This run uses the ASAP7 PDK with modified .lib files. The gates' delay, capacitance and power values were changed, so the results differ from those of the original ASAP7. The other PDK files (.lef, .gds, wire RC) are unchanged.

--- config.mk ---
export PLATFORM = asap7
export DESIGN_NAME = qoi_encoder
export DESIGN_NICKNAME = d
export VERILOG_FILES = /design/src/rtl/qoi_encoder.sv
export SDC_FILE = /design/constraint.sdc
export NUM_CORES = 2
export LEC_CHECK = 0
export ABC_CLOCK_PERIOD_IN_PS = 520
export BC_NLDM_LIB_FILES = /design/modified/asap7sc7p5t_AO_RVT_FF_nldm_211120.lib /design/modified/asap7sc7p5t_INVBUF_RVT_FF_nldm_220122.lib /design/modified/asap7sc7p5t_OA_RVT_FF_nldm_211120.lib /design/modified/asap7sc7p5t_SIMPLE_RVT_FF_nldm_211120.lib /design/modified/asap7sc7p5t_SEQ_RVT_FF_nldm_220123.lib
export BUFFER_PORTS_ARGS = -buffer_cell BUFx4_ASAP7_75t_R
export CELL_PAD_IN_SITES_DETAIL_PLACEMENT = 1
export CELL_PAD_IN_SITES_GLOBAL_PLACEMENT = 2
export CORE_MARGIN = 0.5
export CORE_UTILIZATION = 40
export CORNER = BC
export DETAILED_ROUTE_END_ITERATION = 10
export PLACE_DENSITY = 0.76
export SLEW_MARGIN = 5
export SYNTH_ARGS = -nofsm -noshare
export SYNTH_HDL_FRONTEND = slang
export SYNTH_SLANG_ARGS = --single-unit
--- constraint.sdc ---
# times in ps, capacitances in fF
create_clock -name i_clk -period 520 [get_ports i_clk]
set_input_delay 26 -clock i_clk [delete_from_list [all_inputs] [get_ports i_clk]]
set_output_delay 26 -clock i_clk [all_outputs]
set_load 2 [all_outputs]
--- src/rtl/qoi_encoder.sv ---
// qoi_encoder: streaming QOI encoder, one pixel in and one complete opcode out per beat.
// Pipeline: input register -> hash/table-read register -> encoder + output register.
// Optional feature macro: QOI_ENCODER_ALPHA_EN (alpha channel and the RGBA opcode).
module qoi_encoder #(
  parameter int MAX_RUN        = 62,
  parameter bit OPT_LINE_RESET = 1'b0
) (
  input  logic        i_clk,
  input  logic        i_reset_n,
  input  logic        s_vid_valid,
  output logic        s_vid_ready,
  input  logic [31:0] s_vid_data,
  input  logic        s_vid_hlast,
  input  logic        s_vid_vlast,
  output logic        m_valid,
  input  logic        m_ready,
  output logic [39:0] m_data,
  output logic [2:0]  m_bytes,
  output logic        m_last
);

  typedef enum logic {ACCEPT, FLUSH} state_t;

  localparam logic [31:0] PREV_INIT = 32'hFF00_0000;
  localparam logic [5:0]  RUN_CAP   = 6'(MAX_RUN);

  state_t       state_reg, state_next;
  logic [31:0]  prev_reg;
  logic [5:0]   run_reg, run_next;
  logic [63:0]  valid_vec_reg;

  logic         v1_reg, hl1_reg, vl1_reg;
  logic [31:0]  px1_reg;
  logic [5:0]   idx1;
  logic         v2_reg, hl2_reg, vl2_reg, rv2_reg, byp2_reg;
  logic [31:0]  px2_reg, bypd2_reg, tbl_q, tbl_rd;
  logic [5:0]   idx2_reg;
  logic [31:0]  tbl_mem [64];

  logic [31:0]  in_px;
  logic         out_free, match_prev, brk, pipe_en, frame_end, seg_end;
  logic         emit, tok_last, wr_en, clr, wr_hit;
  logic [39:0]  tok_data, pix_data;
  logic [2:0]   tok_bytes, pix_bytes;
  logic [7:0]   dr, dg, db, dr_o, dg_o, db_o, dg_l, rg_l, bg_l;

`ifdef QOI_ENCODER_ALPHA_EN
  assign in_px = s_vid_data;
`else
  // Alpha is pinned opaque; the incoming alpha byte is deliberately ignored.
  logic unused_alpha;
  assign unused_alpha = ^s_vid_data[31:24];
  assign in_px = {8'hFF, s_vid_data[23:0]};
`endif

  function automatic logic [5:0] qoi_hash(input logic [31:0] p);
    logic [11:0] s;
    s = 12'(p[23:16]) * 12'd3 + 12'(p[15:8]) * 12'd5
      + 12'(p[7:0]) * 12'd7 + 12'(p[31:24]) * 12'd11;
    return s[5:0];
  endfunction

  assign idx1       = qoi_hash(px1_reg);
  assign out_free   = !m_valid || m_ready;
  assign match_prev = (px2_reg == prev_reg);
  // A run broken by a new pixel costs one beat: the RUN token goes out while the pixel waits.
  assign brk        = (state_reg == ACCEPT) && v2_reg && !match_prev && (run_reg != 6'd0);
  assign pipe_en    = out_free && !brk;
  assign s_vid_ready = i_reset_n && pipe_en;
  assign frame_end  = hl2_reg && vl2_reg;
  assign seg_end    = hl2_reg && (vl2_reg || OPT_LINE_RESET);
  assign wr_hit     = wr_en && (idx2_reg == idx1);
  // Invalid entries read as zero; a same-cycle write to the looked-up slot is forwarded.
  assign tbl_rd     = !rv2_reg ? 32'h0 : (byp2_reg ? bypd2_reg : tbl_q);

  // Stage 1: capture the accepted pixel.
  always_ff @(posedge i_clk or negedge i_reset_n) begin
    if (!i_reset_n) begin
      v1_reg  <= 1'b0;
      px1_reg <= '0;
      hl1_reg <= 1'b0;
      vl1_reg <= 1'b0;
    end else if (pipe_en) begin
      v1_reg  <= s_vid_valid;
      px1_reg <= in_px;
      hl1_reg <= s_vid_hlast;
      vl1_reg <= s_vid_vlast;
    end
  end

  // Stage 2: hash result plus validity/forwarding info for the registered table read.
  always_ff @(posedge i_clk or negedge i_reset_n) begin
    if (!i_reset_n) begin
      v2_reg    <= 1'b0;
      px2_reg   <= '0;
      idx2_reg  <= '0;
      hl2_reg   <= 1'b0;
      vl2_reg   <= 1'b0;
      rv2_reg   <= 1'b0;
      byp2_reg  <= 1'b0;
      bypd2_reg <= '0;
    end else if (pipe_en) begin
      v2_reg    <= v1_reg;
      px2_reg   <= px1_reg;
      idx2_reg  <= idx1;
      hl2_reg   <= hl1_reg;
      vl2_reg   <= vl1_reg;
      rv2_reg   <= clr ? 1'b0 : (wr_hit ? 1'b1 : valid_vec_reg[idx1]);
      byp2_reg  <= wr_hit;
      bypd2_reg <= px2_reg;
    end
  end

  // Index table storage with registered read.
  always_ff @(posedge i_clk) begin
    if (wr_en) tbl_mem[idx2_reg] <= px2_reg;
    if (pipe_en) tbl_q <= tbl_mem[idx1];
  end

  // Choose the non-RUN opcode for the pixel in stage 2.
  always_comb begin
    dr   = px2_reg[23:16] - prev_reg[23:16];
    dg   = px2_reg[15:8]  - prev_reg[15:8];
    db   = px2_reg[7:0]   - prev_reg[7:0];
    dr_o = dr + 8'd2;
    dg_o = dg + 8'd2;
    db_o = db + 8'd2;
    dg_l = dg + 8'd32;
    rg_l = dr - dg + 8'd8;
    bg_l = db - dg + 8'd8;
    pix_data  = {8'hFE, px2_reg[23:0], 8'h00};
    pix_bytes = 3'd4;
    if (tbl_rd == px2_reg) begin
      pix_data  = {2'b00, idx2_reg, 32'h0};
      pix_bytes = 3'd1;
    end
`ifdef QOI_ENCODER_ALPHA_EN
    else if (px2_reg[31:24] != prev_reg[31:24]) begin
      pix_data  = {8'hFF, px2_reg[23:0], px2_reg[31:24]};
      pix_bytes = 3'd5;
    end
`endif
    else if (dr_o < 8'd4 && dg_o < 8'd4 && db_o < 8'd4) begin
      pix_data  = {2'b01, dr_o[1:0], dg_o[1:0], db_o[1:0], 32'h0};
      pix_bytes = 3'd1;
    end else if (dg_l < 8'd64 && rg_l < 8'd16 && bg_l < 8'd16) begin
      pix_data  = {2'b10, dg_l[5:0], rg_l[3:0], bg_l[3:0], 24'h0};
      pix_bytes = 3'd2;
    end
  end

  // Encoder FSM next state: run accounting, token selection and state updates.
  always_comb begin
    state_next = state_reg;
    run_next   = run_reg;
    emit       = 1'b0;
    tok_data   = '0;
    tok_bytes  = 3'd0;
    tok_last   = 1'b0;
    wr_en      = 1'b0;
    clr        = 1'b0;
    if (v2_reg && out_free) begin
      if (state_reg == FLUSH || (!match_prev && run_reg == 6'd0)) begin
        emit       = 1'b1;
        tok_data   = pix_data;
        tok_bytes  = pix_bytes;
        tok_last   = frame_end;
        wr_en      = 1'b1;
        clr        = seg_end;
        state_next = ACCEPT;
      end else if (match_prev) begin
        if (run_reg + 6'd1 == RUN_CAP || seg_end) begin
          emit      = 1'b1;
          tok_data  = {2'b11, run_reg, 32'h0};
          tok_bytes = 3'd1;
          tok_last  = frame_end;
          clr       = seg_end;
          run_next  = 6'd0;
        end else begin
          run_next = run_reg + 6'd1;
        end
      end else begin
        emit       = 1'b1;
        tok_data   = {2'b11, run_reg - 6'd1, 32'h0};
        tok_bytes  = 3'd1;
        run_next   = 6'd0;
        state_next = FLUSH;
      end
    end
  end

  // Encoder state: FSM, run count, previous pixel and table valid bits.
  always_ff @(posedge i_clk or negedge i_reset_n) begin
    if (!i_reset_n) begin
      state_reg     <= ACCEPT;
      run_reg       <= 6'd0;
      prev_reg      <= PREV_INIT;
      valid_vec_reg <= '0;
    end else begin
      state_reg <= state_next;
      run_reg   <= run_next;
      if (clr) begin
        prev_reg      <= PREV_INIT;
        valid_vec_reg <= '0;
      end else if (wr_en) begin
        prev_reg                <= px2_reg;
        valid_vec_reg[idx2_reg] <= 1'b1;
      end
    end
  end

  // Output register; holds its contents while the sink stalls.
  always_ff @(posedge i_clk or negedge i_reset_n) begin
    if (!i_reset_n) begin
      m_valid <= 1'b0;
      m_data  <= '0;
      m_bytes <= '0;
      m_last  <= 1'b0;
    end else if (out_free) begin
      m_valid <= emit;
      if (emit) begin
        m_data  <= tok_data;
        m_bytes <= tok_bytes;
        m_last  <= tok_last;
      end
    end
  end

endmodule

--- asap7_excerpts/config.mk ---
# Some lines of asap7/config.mk
# The design's config.mk overrides what is set with ?=.
export DONT_USE_CELLS          = *x1p*_ASAP7* *xp*_ASAP7*
export DONT_USE_CELLS          += SDF* ICG*
export MIN_ROUTING_LAYER       ?= M2
export MIN_CLK_ROUTING_LAYER   ?= M4
export MAX_ROUTING_LAYER       ?= M7
--- asap7_excerpts/tech.lef ---
# Some lines of asap7/lef/asap7_tech_1x_201209.lef
LAYER M2
  TYPE ROUTING ;
  DIRECTION HORIZONTAL ;
  WIDTH 0.018 ;
  PITCH 0.045 0.036 ;
END M2
LAYER M3
  TYPE ROUTING ;
  DIRECTION VERTICAL ;
  PITCH 0.036 ;
  WIDTH 0.018 ;
END M3
LAYER M4
  TYPE ROUTING ;
  DIRECTION HORIZONTAL ;
  PITCH 0.048 ;
  WIDTH 0.024 ;
END M4
LAYER M5
  TYPE ROUTING ;
  DIRECTION VERTICAL ;
  PITCH 0.048 ;
  WIDTH 0.024 ;
END M5
LAYER M6
  TYPE ROUTING ;
  DIRECTION HORIZONTAL ;
  PITCH 0.064 ;
  WIDTH 0.032 ;
END M6
LAYER M7
  TYPE ROUTING ;
  DIRECTION VERTICAL ;
  PITCH 0.064 ;
  WIDTH 0.032 ;
  TYPE ROUTING ;
  DIRECTION VERTICAL ;
END M7
# Some lines of asap7/lef/asap7sc7p5t_28_R_1x_220121a.lef
SITE asap7sc7p5t
  CLASS CORE ;
  SIZE 0.054 BY 0.270 ;
END asap7sc7p5t
--- asap7_excerpts/setRC.tcl ---
# Some lines of asap7/setRC.tcl
# Resistance in kohm and capacitance in fF, per um of wire. Final timing uses extracted values instead.
set_layer_rc -layer M2 -resistance 4.62311E-02 -capacitance 1.84542E-01
set_layer_rc -layer M3 -resistance 3.63251E-02 -capacitance 1.53955E-01
set_layer_rc -layer M4 -resistance 2.03083E-02 -capacitance 1.89434E-01
set_layer_rc -layer M5 -resistance 1.93005E-02 -capacitance 1.71593E-01
set_layer_rc -layer M6 -resistance 1.18619E-02 -capacitance 1.76146E-01
set_layer_rc -layer M7 -resistance 1.25311E-02 -capacitance 1.47030E-01
set_wire_rc -signal -resistance 3.23151E-02 -capacitance 1.73323E-01
set_wire_rc -clock -resistance 5.13971E-02 -capacitance 1.44549E-01
--- asap7_excerpts/modified/cells.lib ---
/* Modified .lib (not the original ASAP7 values) */
/* An excerpt, not the whole library; the values are the modified ones that the flow read. Cells:
   for some kinds of gate, the type with the most total area after synthesis. It also covers part of
   the worst setup path after synthesis. Some of that path's arcs have their delay table, with only
   the index points near the path's slews and loads. Where several tables fit an arc's edges, the
   slowest sets its delay; tables that set no delay on this path are left out. Further tables are
   examples, with their first few index points only. All files have the units and conditions of the
   first. Other cells, attributes and tables are omitted. */
/* /design/modified/asap7sc7p5t_AO_RVT_FF_nldm_211120.lib (modified) */
library (asap7sc7p5t_AO_RVT_FF_nldm_211120) {
  delay_model : table_lookup;
  capacitive_load_unit (1,ff);
  leakage_power_unit : "1pW";
  time_unit : "1ps";
  voltage_unit : "1V";
  nom_voltage : 0.77;
  lu_table_template (delay_template_7x7_x1) {
    variable_1 : input_net_transition;
    variable_2 : total_output_net_capacitance;
  }
  cell (AO21x1_ASAP7_75t_R) {
    area : 0.08748;
    leakage_power () {
      value : 88.5763;
    }
    pin (Y) {
      direction : output;
      function : "(A1 * A2) + (B)";
      timing () {
        related_pin : "A1";
        timing_sense : positive_unate;
        timing_type : combinational;
        cell_fall (delay_template_7x7_x1) {
          index_1 ("5, 10, 20");
          index_2 ("0.72, 1.44");
          values ( \
            "8.26912, 9.53584", \
            "9.13477, 10.4007", \
            "10.803, 12.0794" \
          );
        }
      }
    }
    pin (A1) {
      direction : input;
      capacitance : 0.719209;
    }
    pin (A2) {
      direction : input;
      capacitance : 0.735641;
    }
    pin (B) {
      direction : input;
      capacitance : 0.735977;
    }
  }
}
/* /design/modified/asap7sc7p5t_INVBUF_RVT_FF_nldm_220122.lib (modified) */
library (asap7sc7p5t_INVBUF_RVT_FF_nldm_211120) {
  lu_table_template (delay_template_7x7_x1) {
    variable_1 : input_net_transition;
    variable_2 : total_output_net_capacitance;
  }
  cell (BUFx2_ASAP7_75t_R) {
    area : 0.0729;
    leakage_power () {
      value : 47.8382;
    }
    pin (Y) {
      direction : output;
      function : "A";
      timing () {
        related_pin : "A";
        timing_sense : positive_unate;
        timing_type : combinational;
        cell_fall (delay_template_7x7_x1) {
          index_1 ("10, 20, 40");
          index_2 ("5.76, 11.52");
          values ( \
            "17.6663, 23.4958", \
            "20.3014, 26.0954", \
            "24.5124, 30.3825" \
          );
        }
      }
    }
    pin (A) {
      direction : input;
      capacitance : 0.779007;
    }
  }
  cell (INVx1_ASAP7_75t_R) {
    area : 0.04374;
    leakage_power () {
      value : 27.3976;
    }
    pin (Y) {
      direction : output;
      function : "!A";
      timing () {
        related_pin : "A";
        timing_sense : negative_unate;
        timing_type : combinational;
        cell_rise (delay_template_7x7_x1) {
          index_1 ("20, 40");
          index_2 ("1.44, 2.88, 5.76");
          values ( \
            "6.12394, 8.51938, 12.5493", \
            "8.15469, 11.3636, 16.2226" \
          );
        }
      }
    }
    pin (A) {
      direction : input;
      capacitance : 0.991388;
    }
  }
}
/* /design/modified/asap7sc7p5t_OA_RVT_FF_nldm_211120.lib (modified) */
library (asap7sc7p5t_OA_RVT_FF_nldm_211120) {
  lu_table_template (delay_template_7x7_x1) {
    variable_1 : input_net_transition;
    variable_2 : total_output_net_capacitance;
  }
  power_lut_template (power_template_7x7_x1) {
    variable_1 : input_transition_time;
    variable_2 : total_output_net_capacitance;
  }
  cell (OA21x2_ASAP7_75t_R) {
    area : 0.10206;
    leakage_power () {
      value : 58.0126;
    }
    pin (Y) {
      direction : output;
      function : "(A1 * B) + (A2 * B)";
      timing () {
        related_pin : "A1";
        timing_sense : positive_unate;
        timing_type : combinational;
        cell_rise (delay_template_7x7_x1) {
          index_1 ("5, 10");
          index_2 ("1.44, 2.88, 5.76");
          values ( \
            "8.36345, 9.71665, 12.0346", \
            "9.14494, 10.4985, 12.8146" \
          );
        }
      }
      internal_power () {
        related_pin : "B";
        when : "(!A1 * A2)";
        rise_power (power_template_7x7_x1) {
          index_1 ("5, 10, 20");
          index_2 ("1.44, 2.88");
          values ( \
            "0.316173, 0.330805", \
            "0.307582, 0.321242", \
            "0.300656, 0.310432" \
          );
        }
      }
    }
    pin (A1) {
      direction : input;
      capacitance : 0.840966;
    }
    pin (A2) {
      direction : input;
      capacitance : 0.881946;
    }
    pin (B) {
      direction : input;
      capacitance : 0.865397;
    }
  }
}
/* /design/modified/asap7sc7p5t_SIMPLE_RVT_FF_nldm_211120.lib (modified) */
library (asap7sc7p5t_SIMPLE_RVT_FF_nldm_250407) {
  lu_table_template (delay_template_7x7) {
    variable_1 : input_net_transition;
    variable_2 : total_output_net_capacitance;
  }
  power_lut_template (power_template_7x7) {
    variable_1 : input_transition_time;
    variable_2 : total_output_net_capacitance;
  }
  cell (AND2x2_ASAP7_75t_R) {
    area : 0.08748;
    cell_leakage_power : 74.0255;
    leakage_power () {
      value : 74.0255;
    }
    pin (Y) {
      direction : output;
      function : "(A * B)";
    }
    pin (A) {
      direction : input;
      capacitance : 0.848291;
    }
    pin (B) {
      direction : input;
      capacitance : 0.865517;
    }
  }
  cell (AND3x1_ASAP7_75t_R) {
    area : 0.08748;
    pin (Y) {
      direction : output;
      function : "(A * B * C)";
      timing () {
        related_pin : "C";
        timing_sense : positive_unate;
        timing_type : combinational;
        cell_fall (delay_template_7x7) {
          index_1 ("5, 10");
          index_2 ("0.72, 1.44, 2.88");
          values ( \
            "7.88083, 9.22882, 11.6649", \
            "9.04086, 10.3871, 12.8283" \
          );
        }
      }
    }
    pin (A) {
      direction : input;
      capacitance : 0.979983;
    }
    pin (B) {
      direction : input;
      capacitance : 0.91867;
    }
    pin (C) {
      direction : input;
      capacitance : 0.968125;
    }
  }
  cell (FAx1_ASAP7_75t_R) {
    area : 0.20412;
    cell_leakage_power : 85.8037;
    leakage_power () {
      value : 85.8037;
    }
    pin (CON) {
      direction : output;
      function : "(!A * !B) + (!A * !CI) + (!B * !CI)";
    }
    pin (SN) {
      direction : output;
      function : "(A * B * !CI) + (A * !B * CI) + (!A * B * CI) + (!A * !B * !CI)";
      timing () {
        related_pin : "B";
        timing_sense : non_unate;
        timing_type : combinational;
        cell_fall (delay_template_7x7) {
          index_1 ("40, 80");
          index_2 ("1.44, 2.88");
          values ( \
            "40.0417, 56.092", \
            "48.4978, 66.2564" \
          );
        }
      }
    }
    pin (A) {
      direction : input;
      capacitance : 2.4928;
    }
    pin (B) {
      direction : input;
      capacitance : 2.73522;
    }
    pin (CI) {
      direction : input;
      capacitance : 2.01457;
    }
  }
  cell (NAND2x1_ASAP7_75t_R) {
    area : 0.08748;
    cell_leakage_power : 36.5114;
    leakage_power () {
      value : 36.5114;
    }
    pin (Y) {
      direction : output;
      function : "(!A) + (!B)";
      timing () {
        related_pin : "A";
        timing_sense : negative_unate;
        timing_type : combinational;
        cell_rise (delay_template_7x7) {
          index_1 ("5, 10, 20");
          index_2 ("0.72, 1.44");
          values ( \
            "4.26522, 5.36646", \
            "5.16669, 6.27451", \
            "6.76187, 8.08" \
          );
        }
      }
      internal_power () {
        related_pin : "B";
        rise_power (power_template_7x7) {
          index_1 ("5, 10, 20");
          index_2 ("0.72, 1.44");
          values ( \
            "0.222733, 0.243519", \
            "0.203146, 0.22118", \
            "0.196221, 0.20701" \
          );
        }
      }
    }
    pin (A) {
      direction : input;
      capacitance : 1.34872;
    }
    pin (B) {
      direction : input;
      capacitance : 1.35069;
    }
  }
  cell (NOR2x1_ASAP7_75t_R) {
    area : 0.08748;
    cell_leakage_power : 26.6063;
    leakage_power () {
      value : 26.6063;
    }
    pin (Y) {
      direction : output;
      function : "(!A * !B)";
      timing () {
        related_pin : "A";
        timing_sense : negative_unate;
        timing_type : combinational;
        cell_rise (delay_template_7x7) {
          index_1 ("5, 10, 20");
          index_2 ("0.72, 1.44");
          values ( \
            "5.21697, 6.66946", \
            "6.15405, 7.6529", \
            "7.36131, 9.14835" \
          );
        }
      }
    }
    pin (A) {
      direction : input;
      capacitance : 1.547;
    }
    pin (B) {
      direction : input;
      capacitance : 1.56795;
    }
  }
  cell (OR3x1_ASAP7_75t_R) {
    area : 0.08748;
    cell_leakage_power : 56.0612;
    leakage_power () {
      value : 56.0612;
    }
    pin (Y) {
      direction : output;
      function : "(A) + (B) + (C)";
      timing () {
        related_pin : "A";
        timing_sense : positive_unate;
        timing_type : combinational;
        cell_rise (delay_template_7x7) {
          index_1 ("5, 10, 20");
          index_2 ("0.72, 1.44");
          values ( \
            "9.68596, 11.7041", \
            "11.0504, 13.0711", \
            "12.9142, 14.964" \
          );
        }
      }
    }
    pin (A) {
      direction : input;
      capacitance : 0.764823;
    }
    pin (B) {
      direction : input;
      capacitance : 0.717429;
    }
    pin (C) {
      direction : input;
      capacitance : 0.756134;
    }
  }
  cell (TIEHIx1_ASAP7_75t_R) {
    area : 0.04374;
    cell_leakage_power : 0.527556;
    leakage_power () {
      value : 0.527556;
    }
    pin (H) {
      direction : output;
      function : "1";
    }
  }
  cell (XNOR2x2_ASAP7_75t_R) {
    area : 0.16038;
    cell_leakage_power : 152.821;
    leakage_power () {
      value : 152.821;
    }
    pin (Y) {
      direction : output;
      function : "(A * B) + (!A * !B)";
      timing () {
        related_pin : "B";
        timing_sense : negative_unate;
        timing_type : combinational;
        when : "!A";
        cell_fall (delay_template_7x7) {
          index_1 ("5, 10, 20, 40");
          index_2 ("1.44, 2.88, 5.76, 11.52");
          values ( \
            "17.6832, 19.5514, 22.6121, 27.9363", \
            "18.5473, 20.4118, 23.4721, 28.7929", \
            "19.9227, 21.7881, 24.8553, 30.1828", \
            "21.8256, 23.6739, 26.7147, 32.0376" \
          );
        }
      }
    }
    pin (A) {
      direction : input;
      capacitance : 1.55843;
    }
    pin (B) {
      direction : input;
      capacitance : 1.46065;
    }
  }
}
/* /design/modified/asap7sc7p5t_SEQ_RVT_FF_nldm_220123.lib (modified) */
library (asap7sc7p5t_SEQ_RVT_FF_nldm_220123) {
  lu_table_template (delay_template_7x7) {
    variable_1 : input_net_transition;
    variable_2 : total_output_net_capacitance;
  }
  power_lut_template (passive_power_template_7x1) {
    variable_1 : input_transition_time;
  }
  cell (DFFASRHQNx1_ASAP7_75t_R) {
    area : 0.37908;
    pin (QN) {
      direction : output;
      function : "IQN";
      timing () {
        related_pin : "CLK";
        timing_sense : non_unate;
        timing_type : rising_edge;
        cell_fall (delay_template_7x7) {
          index_1 ("5, 10, 20");
          index_2 ("5.76, 11.52");
          values ( \
            "34.3978, 43.8747", \
            "35.3342, 44.8107", \
            "37.0453, 46.5201" \
          );
        }
      }
    }
    pin (CLK) {
      direction : input;
      capacitance : 0.704413;
    }
    pin (D) {
      direction : input;
      capacitance : 0.872801;
    }
    pin (RESETN) {
      direction : input;
      capacitance : 1.12407;
    }
    pin (SETN) {
      direction : input;
      capacitance : 1.63024;
    }
    ff (IQN,IQNN) {
      clear : "!SETN";
      clocked_on : "CLK";
      next_state : "!D";
      preset : "!RESETN";
    }
  }
  cell (DFFHQNx1_ASAP7_75t_R) {
    area : 0.2916;
    leakage_power () {
      value : 91.9258;
    }
    pin (QN) {
      direction : output;
      function : "IQN";
    }
    pin (CLK) {
      direction : input;
      capacitance : 0.730814;
      internal_power () {
        when : "(!D * !QN)";
        fall_power (passive_power_template_7x1) {
          index_1 ("5, 10");
          values ( \
            "0.795632, 0.78921" \
          );
        }
      }
    }
    pin (D) {
      direction : input;
      capacitance : 0.86989;
    }
    ff (IQN,IQNN) {
      clocked_on : "CLK";
      next_state : "!D";
    }
  }
}
The following results are with the modified .lib, not the original.
## After elaboration in Yosys (flattened, before gate mapping)

Memory sizes are Yosys's and may differ from the RTL's. A register that Yosys moved wholly into a read port is not among the register bits.
Cells that the tools add are included.

- Bits in registers: 237
- Latch bits: 0
- RAM bits: 2048
- ROM bits: 0
- Output and inout bits: 46
- Word-level logic and storage cells: 126
- Memories kept: 1

Memory list:

| memory | words | bits a word | rd ports | clocked after memory_dff | wr ports | RTL line | RTL |
|---|---|---|---|---|---|---|---|
| tbl_mem | 64 | 32 | 1 | 1 | 1 | 38 | `logic [31:0] tbl_mem [64];` |

- Add/subtract/negate cells: 16
- Multiply operators: 4
- Div/mod/pow operators: 0
- Magnitude comparators: 9
- Equal/unequal tests: 5
- Shift-type cells: 0
- Mux-type cells: 42
- Bitwise operators: 3
- Reduce and logical (&&, ||, !) cells: 26

Operator list:

| cell | count |
|---|---|
| $mux 40 | 6 |
| $mux 32 | 4 |
| $mux 64 | 2 |
| $eq 32x32->1 | 2 |
| $or 64x64->64 | 1 |
| $sub 8x8->8 | 5 |
| $mux 39 | 1 |
| $add 8x2->8 const B | 3 |
| $lt 8x3->1 const B | 3 |
| $mux 1 | 19 |
| $add 6x6->6 | 3 |
| $mux 3 | 6 |
| $add 8x4->8 const B | 2 |
| $lt 8x5->1 const B | 2 |
| $mul 8x3->6 const B | 2 |
| $logic_and 1x1->1 | 14 |
| $lt 6x7->1 const B | 2 |
| $mux 6 | 2 |
| $add 8x6->8 const B | 1 |
| $lt 8x7->1 const B | 1 |
| $mul 8x2->6 const B | 1 |
| $mul 8x4->6 const B | 1 |
| $add 6x1->6 const B | 1 |
| $bmux 1 s6 | 1 |
| 13 further kinds | 20 |

## Depth between registers and ports, before layout

- Depth in word-level cells: 11
- Depth in mapped cells: 23
- Depth with buffers taken out: 21

## Least setup slack after synthesis

No wires, ideal clock.

- Kind: reg2reg
- From: register px1_reg[1]
- To: register tbl_q[13], read port of tbl_mem
- Setup time: 9.3 ps
- Data arrival time: 482.2 ps
- Required time: 510.7 ps
- Path slack: 28.5 ps
- Cell stages (with the launch flop): 23
- Path buffers: 2
- Period minus slack after synthesis: 491.5 ps
- Path through: DFFASRHQNx1 -> INVx1 -> FAx1 -> FAx1 -> FAx1 -> INVx1 -> FAx1 -> INVx1 -> FAx1 -> INVx1 -> FAx1 -> FAx1 -> XNOR2x2 -> XNOR2x2 -> XNOR2x2 -> XNOR2x2 -> XNOR2x2 -> BUFx2 -> BUFx2 -> AO21x1 -> AO21x1 -> AND3x1 -> AOI21x1

- Word-level cells in the longest chain between the ends: 3

RTL lines:

| element | RTL line | RTL |
|---|---|---|
| start: declaration | 33 | `logic [31:0] px1_reg;` |
| start signal: assignment | 85 | `px1_reg <= in_px;` |
| $mul 8x3->6 | 59 | `+ 12'(p[7:0]) * 12'd7 + 12'(p[31:24]) * 12'd11;` |
| $add 6x6->6 (2 in series) | 59 |  |
| end: declaration | 36 | `logic [31:0] px2_reg, bypd2_reg, tbl_q, tbl_rd;` |

Every way passes these cells.
A chain may end at the register's enable or synchronous reset.

## Worst setup path in the final report

- From: register px1_reg[3]
- To: register tbl_q[21], read port of tbl_mem

Same word-level chain as after synthesis.

## The excerpt's cells in the synthesized netlist

Instances and area:

| cell | count | total area (um2) |
|---|---|---|
| DFFHQNx1 | 1625 | 473.850 |
| OA21x2 | 1714 | 174.931 |
| NAND2x1 | 1790 | 156.589 |
| AND2x2 | 1296 | 113.374 |
| DFFASRHQNx1 | 222 | 84.156 |
| BUFx2 | 959 | 69.911 |
| AO21x1 | 635 | 55.550 |
| OR3x1 | 589 | 51.526 |
| XNOR2x2 | 106 | 17.000 |
| AND3x1 | 84 | 7.348 |
| INVx1 | 161 | 7.042 |
| FAx1 | 31 | 6.328 |
| NOR2x1 | 50 | 4.374 |
| TIEHIx1 | 1 | 0.044 |
| other types (33) | 793 | 94.668 |
| total | 10056 | 1316.691 |

## Worst setup path after synthesis, arc by arc

No wires, ideal clock.

- Kind: reg2reg
- Clock arrival at the launching flip-flop: 0.0 ps

Arc by arc:

| cell | arc | transitions | input slew (ps) | fanout | load (fF) | arc delay (ps) | output arrival (ps) |
|---|---|---|---|---|---|---|---|
| DFFASRHQNx1 | CLK->QN | rise->fall | 0.0 | 6 | 8.80 | 38.5 | 38.5 |
| INVx1 | A->Y | fall->rise | 33.2 | 2 | 3.21 | 10.9 | 49.4 |
| FAx1 | A->SN | rise->rise | 14.0 | 1 | 2.73 | 45.7 | 95.1 |
| FAx1 | B->SN | rise->fall | 51.6 | 1 | 2.49 | 54.6 | 149.7 |
| FAx1 | A->CON | fall->rise | 39.3 | 1 | 2.01 | 25.5 | 175.2 |
| FAx1 | CON->SN | rise->fall | 36.8 | 1 | 0.99 | 13.0 | 188.2 |
| INVx1 | A->Y | fall->rise | 25.9 | 1 | 2.49 | 8.7 | 196.9 |
| FAx1 | A->SN | rise->rise | 11.0 | 1 | 0.99 | 26.6 | 223.5 |
| INVx1 | A->Y | rise->fall | 29.9 | 1 | 2.49 | 8.0 | 231.5 |
| FAx1 | A->CON | fall->rise | 10.0 | 1 | 2.73 | 22.8 | 254.3 |
| FAx1 | CON->SN | rise->fall | 40.5 | 1 | 0.99 | 13.5 | 267.8 |
| INVx1 | A->Y | fall->rise | 20.4 | 1 | 2.49 | 7.9 | 275.8 |
| FAx1 | A->CON | rise->fall | 10.3 | 1 | 2.01 | 15.7 | 291.4 |
| FAx1 | CI->CON | fall->rise | 25.4 | 1 | 1.46 | 20.7 | 312.2 |
| XNOR2x2 | B->Y | rise->fall | 32.1 | 1 | 1.32 | 20.9 | 333.1 |
| XNOR2x2 | B->Y | fall->rise | 6.3 | 1 | 1.46 | 14.9 | 348.0 |
| XNOR2x2 | B->Y | rise->fall | 6.5 | 1 | 1.56 | 18.1 | 366.1 |
| XNOR2x2 | A->Y | fall->rise | 6.5 | 1 | 1.46 | 15.2 | 381.3 |
| XNOR2x2 | B->Y | rise->fall | 6.5 | 9 | 6.31 | 23.4 | 404.6 |
| BUFx2 | A->Y | fall->fall | 14.7 | 10 | 8.52 | 21.7 | 426.3 |
| BUFx2 | A->Y | fall->fall | 20.1 | 10 | 8.18 | 22.8 | 449.1 |
| AO21x1 | B->Y | fall->fall | 19.5 | 1 | 0.71 | 10.5 | 459.6 |
| AO21x1 | A1->Y | fall->fall | 4.3 | 1 | 0.95 | 8.5 | 468.1 |
| AND3x1 | C->Y | fall->fall | 4.9 | 1 | 1.44 | 9.2 | 477.3 |
| AOI21x1 | B->Y | fall->rise | 6.8 | 1 | 0.87 | 4.9 | 482.2 |

- Data arrival time: 482.2 ps
- Required time: 510.7 ps
- Path slack: 28.5 ps

The following results are with the modified .lib, not the original.
==> metrics <==
DRT Pass-1 Iters=5; crit path DAT=601 ps; Syn Area/Cell=0.131 um2; vias in the first global route=82693; DRC Markers=0; DRT iter0 DRCs=1648; cells after synthesis=10056; Die X=58.4 um; max reg flops=1600; wire per inst=3.61 um; Required @ worst endpoint=599 ps; max-cap violations=0; M2 Routed Length=15.6 mm; Post-synth top flop=DFFHQNx1; Final Setup Violations=11; RR Startpoint=px1_reg[3]; reg2reg path depth=22; FP Rows=212; sequential area share after synthesis=42.4%; Final Cycle Share=100%; f_max=1910 MHz; min cycle time layout=522 ps; antenna viol nets, final=0; cts bufs inserted=95; Final nets=10068; DR WL M3=19.4 mm; Slew Limit Fails=0; clock slew at reported path FFs=17 ps; final hold slack=16.4 ps; Die Span Y=58.4 um; Top cell by count, worst path=FAx1; Max-slew headroom=3.42%; Clock Sinks=1847; # IOs=84; GPL Wtd Cong=0.587; Ant. Diodes=0; H-tree levels=3; Cell variety after synth=47; synthesis warning total=1; final cell count without fillers=10710; commonest non-fill, non-tap cell in the layout=NAND2x1; M4 WL=2.97 mm; crit-path cells=INVx2 > FAx1 > FAx1 > FAx1 > INVx1 > FAx1 > INVx1 > FAx1 > INVx1 > FAx1 > FAx1 > XNOR2x2 > XNOR2x2 > XNOR2x2 > XNOR2x2 > XNOR2x2 > INVx3 > BUFx12f > OR3x1 > AO21x2 > AND3x1 > AOI21x1; total global routing track utilization=13.1%; RSZ-0062 raised after global routing=yes; FFs w/ async S/R, synth=12.0%; critical path capture point type=register; share of cells above drive strength 1=43.9%; Max Root-Sink Buffers=4; Reg2Reg Setup Slack=-2 ps; via count=92674; total routed wirelength=38.7 mm; CTS Root Cell=BUFx16f; WP buf/inv=6; crit-path leading delay family=adder cells; measured slew at the worst slew-check pin=309 ps; Worst Hold Class=input port to asynchronous set/reset pin; Starting Density=40.1%; Core ar.=3280 um2; Overflow after GRT=0; status=complete, but fails checks; CP max stage delay=57 ps; failing checks=setup timing; reg2reg end=tbl_q[21]; die area=3410 um2; largest net degree at the start of global routing=100; final HPWL from detailed placement=24.6 mm; first-pass GRT wire length=54.7 mm; worst skew pair latency=101 ps; port bufs=67; Post-Syn Area=1320 um2; pre-CTS setup slack=4.85 ps; CP startpoint kind=register; CTS tree=built; Final Worst Setup Slack=-2.27 ps; placed cells=10303; fillers=19112; synthesized flop and latch total=1847; area grow syn2layout=5.14%; Worst path depth=22; skew final=20.8 ps; most frequent cells in the layout=NAND2x1, OA21x2, DFFHQNx1; Final Hold Fails=0; CP max FO=6; CP max stage cell=FAx1; crit path kind=register to register; DR vias/cell=8.65
-- logic make-up after synthesis --
family,count (synthesis),share of synthesized area (%)
buf+inv,1129,5.92
xor+xnor,129,1.57
simple gates,3901,26.0
other cells,2,0.00664
fa+ha+maj,51,0.680
compound gates,2997,23.4
flops,1847,42.4
-- stage by stage --
stage                     util [%]  TNS, ps  instance area [um2]
after floorplan                  -        0                 1330
after global placement        40.0    -35.7                 1310
after detailed placement      40.0        0                 1310
after CTS                     42.1        0                 1380
after global routing          42.2     -300                 1380
final                         42.2    -11.9                 1380
-- synth_stat cells (34+ instances only) --
library cell | instances | area [um2]
DFFHQNx1 | 1625 | 474
BUFx2 | 959 | 69.9
INVx1 | 161 | 7.04
OA211x2 | 465 | 54.2
AND3x1 | 84 | 7.35
AOI21x1 | 100 | 11.7
OR2x2 | 34 | 2.97
XNOR2x2 | 106 | 17.0
OR3x1 | 589 | 51.5
NOR2x1 | 50 | 4.37
AND2x2 | 1296 | 113
NAND2x1 | 1790 | 157
AO21x1 | 635 | 55.5
DFFASRHQNx1 | 222 | 84.2
OA21x2 | 1714 | 175
-- layer usage --
| metal | global-route usage, % | vias to the layer above | part of all wire, % |
|---|---|---|---|
| M4 | 2.49 | 392 | 7.7 |
| M6 | 0 | 0 | 0 |
| M1 | - | 33086 | - |
| M2 | 31.5 | 54719 | 40 |
| M7 | 0 | - | 0 |
| M3 | 28.0 | 4475 | 50 |
| M5 | 1.65 | 2 | 1.8 |
-- cell type report --
type                            instances  area (um2)  area share (%)
Clock buffer                          125        46.8            3.38
Timing Repair Buffer                  583        58.7            4.24
Inverter                              164        7.30           0.528
Tie cell                              230        10.1           0.727
Sequential cell                      1847         558            40.3
Tap cell                              638        18.6            1.34
Multi-Input combinational cell       7078         681            49.2
Clock inverter                         45        4.30           0.311
-- worst max path at each step --
| stage | to | slack, ps | start |
|---|---|---|---|
| after floorplan | tbl_q[13] | 28 | px1_reg[1] |
| after global placement | tbl_q[0] | -6 | px1_reg[2] |
| after detailed placement | tbl_q[0] | 5 | px1_reg[2] |
| after CTS | tbl_q[4] | 2 | px1_reg[3] |
| after global routing | tbl_q[30] | -14 | px1_reg[1] |
| final | tbl_q[21] | -2 | px1_reg[3] |
-- repair_timing --
action / CTS / global route
gates cloned: 0 / 5
setup endpoints to repair: 9 / 24
hold buffers: 223 / 0
setup buffers: 0 / 1
hold endpoints to repair: 177 / 0
pin swaps: 3 / 11
-- worst min-delay path, stage by stage --
cell	delay, ps
BUFx2	9
BUFx2	10
BUFx2	10
BUFx2	10
BUFx5	13
BUFx2	19
BUFx6f	30
Power is not shown: default switching activity piles up to over one toggle a cycle in this logic, so the estimate is an artifact.
